**src/rtl/room_cmd_gen.sv**
```systemverilog
// Button-to-command generator for the room FSM: sync, debounce, combine, emit one-cycle strobes.
// Optional build macro ROOM_CMD_GEN_AUTOPLAY_EN adds the built-in winning autoplay sequence.

module room_cmd_gen #(
  parameter int unsigned DB_CYC      = 4,
  parameter int unsigned COMBINE_CYC = 3,
  parameter int unsigned AUTO_GAP    = 8
) (
  input  logic       clk,
  input  logic       reset_n,
  input  logic       btn_n,
  input  logic       btn_s,
  input  logic       btn_e,
  input  logic       btn_w,
  input  logic       autoplay,
  input  logic       sw,
  input  logic       win,
  input  logic       d,
  output logic       n,
  output logic       s,
  output logic       e,
  output logic       w,
  output logic       v,
  output logic [7:0] moves,
  output logic       rej,
  output logic       locked
);

  localparam int unsigned DbW  = $clog2(DB_CYC + 1);
  localparam int unsigned CmbW = $clog2(COMBINE_CYC + 1);

  typedef enum logic [2:0] {
    StIdle, StCombine, StEmit, StRelease, StAuto, StLocked
  } state_e;

  // Button vectors are ordered {n, s, e, w}.
  logic [3:0]          sync1_q, sync2_q, db_q;
  logic [3:0][DbW-1:0] db_cnt_q;

  state_e              state_q;
  logic [CmbW-1:0]     cmb_cnt_q;
  logic [3:0]          cmd_q;
  logic [7:0]          moves_q;
  logic                rej_q, locked_q, v_q;

  function automatic logic legal_f(input logic [3:0] c);
    case (c)
      4'b1000, 4'b0100, 4'b0010, 4'b0001,
      4'b1010, 4'b1001, 4'b0110, 4'b0101: legal_f = 1'b1;
      default:                            legal_f = 1'b0;
    endcase
  endfunction

  function automatic logic [7:0] sat_inc(input logic [7:0] x);
    sat_inc = (x == 8'hFF) ? x : x + 8'd1;
  endfunction

  always_ff @(posedge clk or negedge reset_n) begin
    if (!reset_n) begin
      sync1_q  <= '0;
      sync2_q  <= '0;
      db_q     <= '0;
      db_cnt_q <= '0;
    end else begin
      sync1_q <= {btn_n, btn_s, btn_e, btn_w};
      sync2_q <= sync1_q;
      for (int i = 0; i < 4; i++) begin
        if (sync2_q[i] != db_q[i]) begin
          if (db_cnt_q[i] == DbW'(DB_CYC - 1)) begin
            db_q[i]     <= sync2_q[i];
            db_cnt_q[i] <= '0;
          end else begin
            db_cnt_q[i] <= db_cnt_q[i] + DbW'(1);
          end
        end else begin
          db_cnt_q[i] <= '0;
        end
      end
    end
  end

  always_ff @(posedge clk or negedge reset_n) begin
    if (!reset_n) begin
      v_q <= 1'b0;
    end else if (sw) begin
      v_q <= 1'b1;
    end
  end

`ifdef ROOM_CMD_GEN_AUTOPLAY_EN
  localparam int unsigned GapW = $clog2(AUTO_GAP + 1);

  logic [GapW-1:0] gap_cnt_q;
  logic [2:0]      step_q;

  function automatic logic [3:0] auto_code(input logic [2:0] idx);
    case (idx)
      3'd0:    auto_code = 4'b0010;
      3'd1:    auto_code = 4'b0100;
      3'd2:    auto_code = 4'b0001;
      3'd3:    auto_code = 4'b0010;
      default: auto_code = 4'b0110;
    endcase
  endfunction
`else
  logic unused_autoplay;
  assign unused_autoplay = autoplay ^ (AUTO_GAP == 0);
`endif

  always_ff @(posedge clk or negedge reset_n) begin
    if (!reset_n) begin
      state_q   <= StIdle;
      cmb_cnt_q <= '0;
      cmd_q     <= '0;
      moves_q   <= '0;
      rej_q     <= 1'b0;
      locked_q  <= 1'b0;
`ifdef ROOM_CMD_GEN_AUTOPLAY_EN
      gap_cnt_q <= '0;
      step_q    <= '0;
`endif
    end else begin
      cmd_q <= '0;
      rej_q <= 1'b0;
      // Game end wins over any pending emit in the same cycle.
      if (win || d) begin
        state_q  <= StLocked;
        locked_q <= 1'b1;
      end else begin
        unique case (state_q)
          StIdle: begin
`ifdef ROOM_CMD_GEN_AUTOPLAY_EN
            if (autoplay) begin
              state_q   <= StAuto;
              gap_cnt_q <= GapW'(AUTO_GAP - 1);
              step_q    <= '0;
            end else
`endif
            if (|db_q) begin
              state_q   <= StCombine;
              cmb_cnt_q <= CmbW'(COMBINE_CYC);
            end
          end
          StCombine: begin
            if (cmb_cnt_q == '0) begin
              if (legal_f(db_q)) begin
                cmd_q   <= db_q;
                moves_q <= sat_inc(moves_q);
                state_q <= StEmit;
              end else begin
                rej_q   <= 1'b1;
                state_q <= StRelease;
              end
            end else begin
              cmb_cnt_q <= cmb_cnt_q - CmbW'(1);
            end
          end
          StEmit: state_q <= StRelease;
          StRelease: begin
            if (db_q == '0) state_q <= StIdle;
          end
`ifdef ROOM_CMD_GEN_AUTOPLAY_EN
          StAuto: begin
            if (gap_cnt_q == '0) begin
              cmd_q     <= auto_code(step_q);
              moves_q   <= sat_inc(moves_q);
              gap_cnt_q <= GapW'(AUTO_GAP - 1);
              step_q    <= step_q + 3'd1;
              if (step_q == 3'd4) state_q <= StRelease;
            end else begin
              gap_cnt_q <= gap_cnt_q - GapW'(1);
            end
          end
`endif
          StLocked: state_q <= StLocked;
          default:  state_q <= StIdle;
        endcase
      end
    end
  end

  assign n      = cmd_q[3];
  assign s      = cmd_q[2];
  assign e      = cmd_q[1];
  assign w      = cmd_q[0];
  assign v      = v_q;
  assign moves  = moves_q;
  assign rej    = rej_q;
  assign locked = locked_q;

endmodule

```
**config.mk**
```make
export PLATFORM = ihp-sg13g2
export DESIGN_NAME = room_cmd_gen
export DESIGN_NICKNAME = d
export VERILOG_FILES = /design/src/rtl/room_cmd_gen.sv
export SDC_FILE = /design/constraint.sdc
export NUM_CORES = 1
export LEC_CHECK = 0
export BUFFER_PORTS_ARGS = -buffer_cell sg13g2_buf_2
export CELL_PAD_IN_SITES_DETAIL_PLACEMENT = 0
export CELL_PAD_IN_SITES_GLOBAL_PLACEMENT = 1
export CORE_MARGIN = 18
export CORE_UTILIZATION = 50
export CTS_CLUSTER_DIAMETER = 30
export CTS_CLUSTER_SIZE = 4
export DETAILED_ROUTE_END_ITERATION = 8
export GPL_ROUTABILITY_DRIVEN = 0
export PLACE_DENSITY = 0.87
export SLEW_MARGIN = 20
export SYNTH_ARGS = -nofsm -noshare
export SYNTH_HDL_FRONTEND = slang
export SYNTH_SLANG_ARGS = --single-unit
```
**constraint.sdc**
```tcl
create_clock -name clk -period 1.9 [get_ports clk]
set_input_delay 0.285 -clock clk [delete_from_list [all_inputs] [get_ports clk]]
set_output_delay 0.285 -clock clk [all_outputs]
set_load 0.01 [all_outputs]
```
## Word-level counts from Yosys, hierarchy flattened

Memory sizes are Yosys's and may differ from the RTL's.
Cells that the tools add are included.

- Register bits: 44
- ROM bits: 16
- Input port bits: 10
- Word-level logic and storage cells: 85
- Memories: 1

- $add $sub $neg: 6
- Equality and inequality tests: 18
- Mux-type cells: 28
- Bitwise logic cells: 2
- Reduce and logical (&&, ||, !) cells: 13

Memory list:

| memory | words | width | read ports | clocked after Yosys merged registers in | wr ports | RTL line | RTL |
|---|---|---|---|---|---|---|---|
| (name not given) | 16 | 1 | 1 | 0 | 0 | 47 | `case (c)` |

Operators by type and width:

| operator | count |
|---|---|
| 2-to-1 mux 3 bit | 12 |
| == test 3 x 2 -> 1 bit (second input constant) | 6 |
| 2-to-1 mux 4 bit | 4 |
| case mux 3 bit (5 select lines) | 1 |
| adder 3 x 1 -> 3 bit (second input constant) | 4 |
| inequality test 3 bit (second input constant) | 3 |
| adder 8 x 1 -> 8 bit (second input constant) | 1 |
| == test 8 bit (second input constant) | 1 |
| 2-to-1 mux 1 bit | 8 |
| AND reduction 2 bit | 4 |
| AND reduction 5 bit | 1 |
| logical NOT 4 bit | 1 |
| 2-to-1 mux 2 bit | 2 |
| inequality test 1 bit | 4 |
| inequality test 2 bit (second input constant) | 2 |
| case mux 2 bit (2 select lines) | 1 |
| AND reduction 4 bit | 1 |
| OR reduction 4 bit | 1 |
| == test 3 x 1 -> 1 bit (second input constant) | 1 |
| == test 3 bit (second input constant) | 1 |
| logical NOT 3 bit | 1 |
| AND reduction 3 bit | 1 |
| logical NOT 2 bit | 1 |
| NOT 1 bit | 2 |
| 3 further kinds | 3 |

## Longest topological paths before layout

- Depth after elaboration: 8
- Depth in mapped cells: 5

## Least setup slack after synthesis

Ideal clock, no wire load.

- Path type: input to register
- From: input port win
- To: register moves_q[6], in the netlist moves[6]
- Setup time: 0.122 ns
- Arrival: 0.943 ns
- Slack: 0.835 ns
- Cell stages on the path: 5
- Path buffers: 1
- Path through: nor2_1 > nand4_1 > buf_4 > nor4_2 > mux2_1

- Cells in the longest elaborated chain, start to end: 3

RTL lines:

| item | RTL line | RTL |
|---|---|---|
| start, declared | 17 | `input logic win,` |
| logical OR 1 bit | 126 | `if (win \|\| d) begin` |
| NOT 1 bit (no source line) | - |  |
| AND reduction 5 bit (no source line) | - |  |
| end signal, assigned | 148 | `moves_q <= sat_inc(moves_q);` |
| end, declared | 43 | `logic [7:0] moves_q;` |

No other way between the ends.
A chain may end at the register's enable or synchronous reset.

## Worst setup path after layout

- From: register state_q[0]
- To: register moves_q[6], in the netlist moves[6]

- Cells in the longest elaborated chain, start to end: 2

RTL lines:

| item | RTL line | RTL |
|---|---|---|
| start, declared | 40 | `state_e state_q;` |
| start signal, assigned | 112 | `state_q <= StIdle;` |
| start signal, assigned | 127 | `state_q <= StLocked;` |
| start signal, assigned | 140 | `state_q <= StCombine;` |
| == test 3 x 1 -> 1 bit | 130 | `unique case (state_q)` |
| AND reduction 5 bit (no source line) | - |  |

No other way between the ends.

==> results.py <==
metrics = {
    "outcome": {
        "status": "finished clean",
    },
    "cts": {
        "cts.sinks": 44,
        "post_cts_resize_count": 0,
        "clk_pin_slew_ns": 0.05,
        "clock_path_buffers": 2,
        "clock-root-buffer": "buf_4",
        "postCtsSetupBuffers": 0,
        "cts_buffers": 9,
        "cts-hold-fix-buffers": 0,
        "cts_tree": "done",
        "cts.htree.levels": 3,
        "insertion_delay_ns": 0.23,
    },
    "worst_setup_path": {
        "path_max_fanout": 7,
        "timing.critical_path.to_type": "register",
        "worst_ep_arrival_time_ns": 1.47,
        "worstSetupPathType": "reg2reg",
        "startpoint_type": "register",
        "reg2reg_slack_ns": 0.54,
        "cp.required_ns": 2.01,
    },
    "drt": {
        "ant_nets": 0,
        "wl_um": 4270,
        "drtIter0Drc": 62,
        "wl_per_cell_um": 21.7,
        "dr.pass1.iters": 4,
        "viasPerCell": 5.94,
        "vias": 1171,
        "wl_metal4_um": 63,
        "wirelength_metal2_um": 2240,
        "drc": 0,
        "wl_metal3_um": 1970,
    },
    "timing": {
        "max_freq_ghz": 0.734,
        "fin_skew_ns": 0.00687,
        "tns_ns": 0,
        "max-slew-margin-rel_pct": 88.0,
        "slew_viol_final": 0,
        "drv_fanout": 0,
        "timing.final.crit_share_pct": 71.7,
        "grt_setup_unrepaired": "false",
        "setup-violations-final": 0,
        "hold_violations": 0,
        "worst_pin_slew_ns": 0.302,
        "fin_crit_ns": 1.36,
    },
    "flow_run": {
        "maxCapViolCount": 0,
    },
    "place": {
        "port_buffers": 23,
        "placed_cell_area_um2": 3540,
        "dp_cells": 184,
        "dp.final_hpwl_um": 3230,
    },
    "finish": {
        "antenna_cells": 0,
        "final_cells": 197,
        "drive_gt1_share_pct": 19.8,
        "fin_area_um2": 3690,
        "final_nets": 205,
        "final_core_util_pct": 57.7,
        "area_growth_syn_to_layout_pct": 12.6,
        "fill_cells": 323,
    },
    "hold_path": {
        "min_path_type": "in2reg",
    },
    "power_and_ir_drop": {
        "peakVddDrop_uv": 2850,
        "power.density_nw_per_um2": 561,
        "p_leak_nw": 190,
        "p_total_mw": 2.07,
    },
    "global_routing": {
        "metal3_usage_pct": 7.90,
        "grt.total_usage_pct": 4.75,
        "metal4_usage_pct": 0,
        "grt_max_degree": 9,
        "grt_antenna_before_repair": 0,
        "overflow": 0,
        "grtUsagemetal2_pct": 11.5,
        "top_usage_layer": "Metal2",
        "grt_pass1_wl_um": 7030,
        "grt_pass1_vias": 1211,
    },
    "yosys": {
        "synth_most_common_cell": "dfrbpq_1",
        "syn_area_um2": 3280,
        "synth_top_area_share_pct": 65.7,
        "ys_ff_latch": 44,
        "yosysWarningCount": 1,
        "synth_cells": 153,
        "yosysTopAreaCell": "dfrbpq_1",
        "synth.top_cells.by_count": "44 x dfrbpq_1, 18 x nand2_1, 18 x nor2_1, 9 x mux2_1, 9 x xnor2_1",
        "synthTopCellsByArea": "dfrbpq_1 66%, mux2_1 5.0%, nand2_1 4.0%",
        "synth_area_per_cell_um2": 21.4,
        "syn-num-nets": 163,
        "ys_types": 27,
        "synth_flop_cell": "dfrbpq_1",
        "yosysSeqAreaShare_pct": 65.7,
    },
    "die": {
        "io-pin-count": 25,
        "num_rows": 21,
        "die-area_um2": 13700,
        "die-height_um": 117,
        "die_x_um": 117,
        "fp.coreArea_um2": 6400,
        "nWellTaps": 0,
        "start_util_pct": 51.2,
    },
}
cells by family after synthesis:
kind of cell              after synthesis  share of synthesized area, %
AOI/OAI and AO/OA                      11                          3.43
DFF                                    44                          65.7
and+or+nand+nor                        71                          19.8
buffers and inverters                   8                          1.60
xor gates and xnor gates               10                          4.43
muxes                                   9                          4.98
metrics by stage:
stage	setup WS (ns)	hold slack (ns)
floorplan	0.835	0.184
global placement	0.511	0.184
detailed placement	0.505	0.184
CTS	0.528	0.133
global route	0.450	0.112
finish	0.537	0.145
power by group:
part | switching, mW | internal (mW)
registers | 0.0808 | 1.39
clock network | 0.194 | 0.180
logic | 0.116 | 0.112
worst max-delay path, stage by stage (launching register included):
cell      delay [ns]
dfrbpq_1        0.23
nor2b_2         0.19
nand4_1         0.23
buf_2           0.18
nor4_2          0.20
mux2_1          0.20
layer usage:
layer,share of wire (%),up-vias
Metal5,0,-
Metal4,1.5,0
Metal3,46,19
Metal2,52,511
Metal1,-,641
registers in the layout, summed over array words and instances (netlist names):
name and count:
sync1_q 4, sync2_q 4, cmb_cnt_q 2, state_q 3
locked 1, rej 1, cmd_q 4, db_cnt_q 12
db_q 4, moves 8, v 1
worst paths after layout:
| path | from | endpoint | depth (start not counted) |
|---|---|---|---|
| worst max-delay path | state_q[0]$_DFFE_PN0P_ | moves[6]$_DFFE_PN0P_ | 5 |
| worst min-delay path | btn_e | sync1_q[1]$_DFF_PN0_ | 1 |
| worst max register to register | state_q[0]$_DFFE_PN0P_ | moves[6]$_DFFE_PN0P_ | 5 |
| worst min register to register | sync1_q[2]$_DFF_PN0_ | sync2_q[2]$_DFF_PN0_ | 0 |
| max in group asynchronous | reset_n | db_q[3]$_DFFE_PN0P_ | 3 |
| min in group asynchronous | reset_n | v$_DFFE_PN0P_ | 1 |
placed cells by master, fill, tap and decap left out, drive strengths merged:
cell / instances
xnor2: 9
a22oi: 3
inv: 11
nand2: 19
and2: 4
nor2b: 2
nand4: 4
nand3: 2
a21oi: 3
or2: 2
or4: 1
nand2b: 3
mux2: 9
or3: 1
buf: 41
nor2: 19
a21o: 2
nor4: 6
and3: 1
nor3: 7
xor2: 1
dfrbpq: 44
o21ai: 3
cell type report:
cell class	count	area (um2)	share of cell area, %
clock buffer	9	131	3.54
clock inverter	4	21.8	0.590
inverter	7	38.1	1.03
multi-input combinational	101	1070	29.0
sequential	44	2160	58.4
timing repair buffer	32	276	7.47
Note: power is estimated with default switching activity, not from simulation.
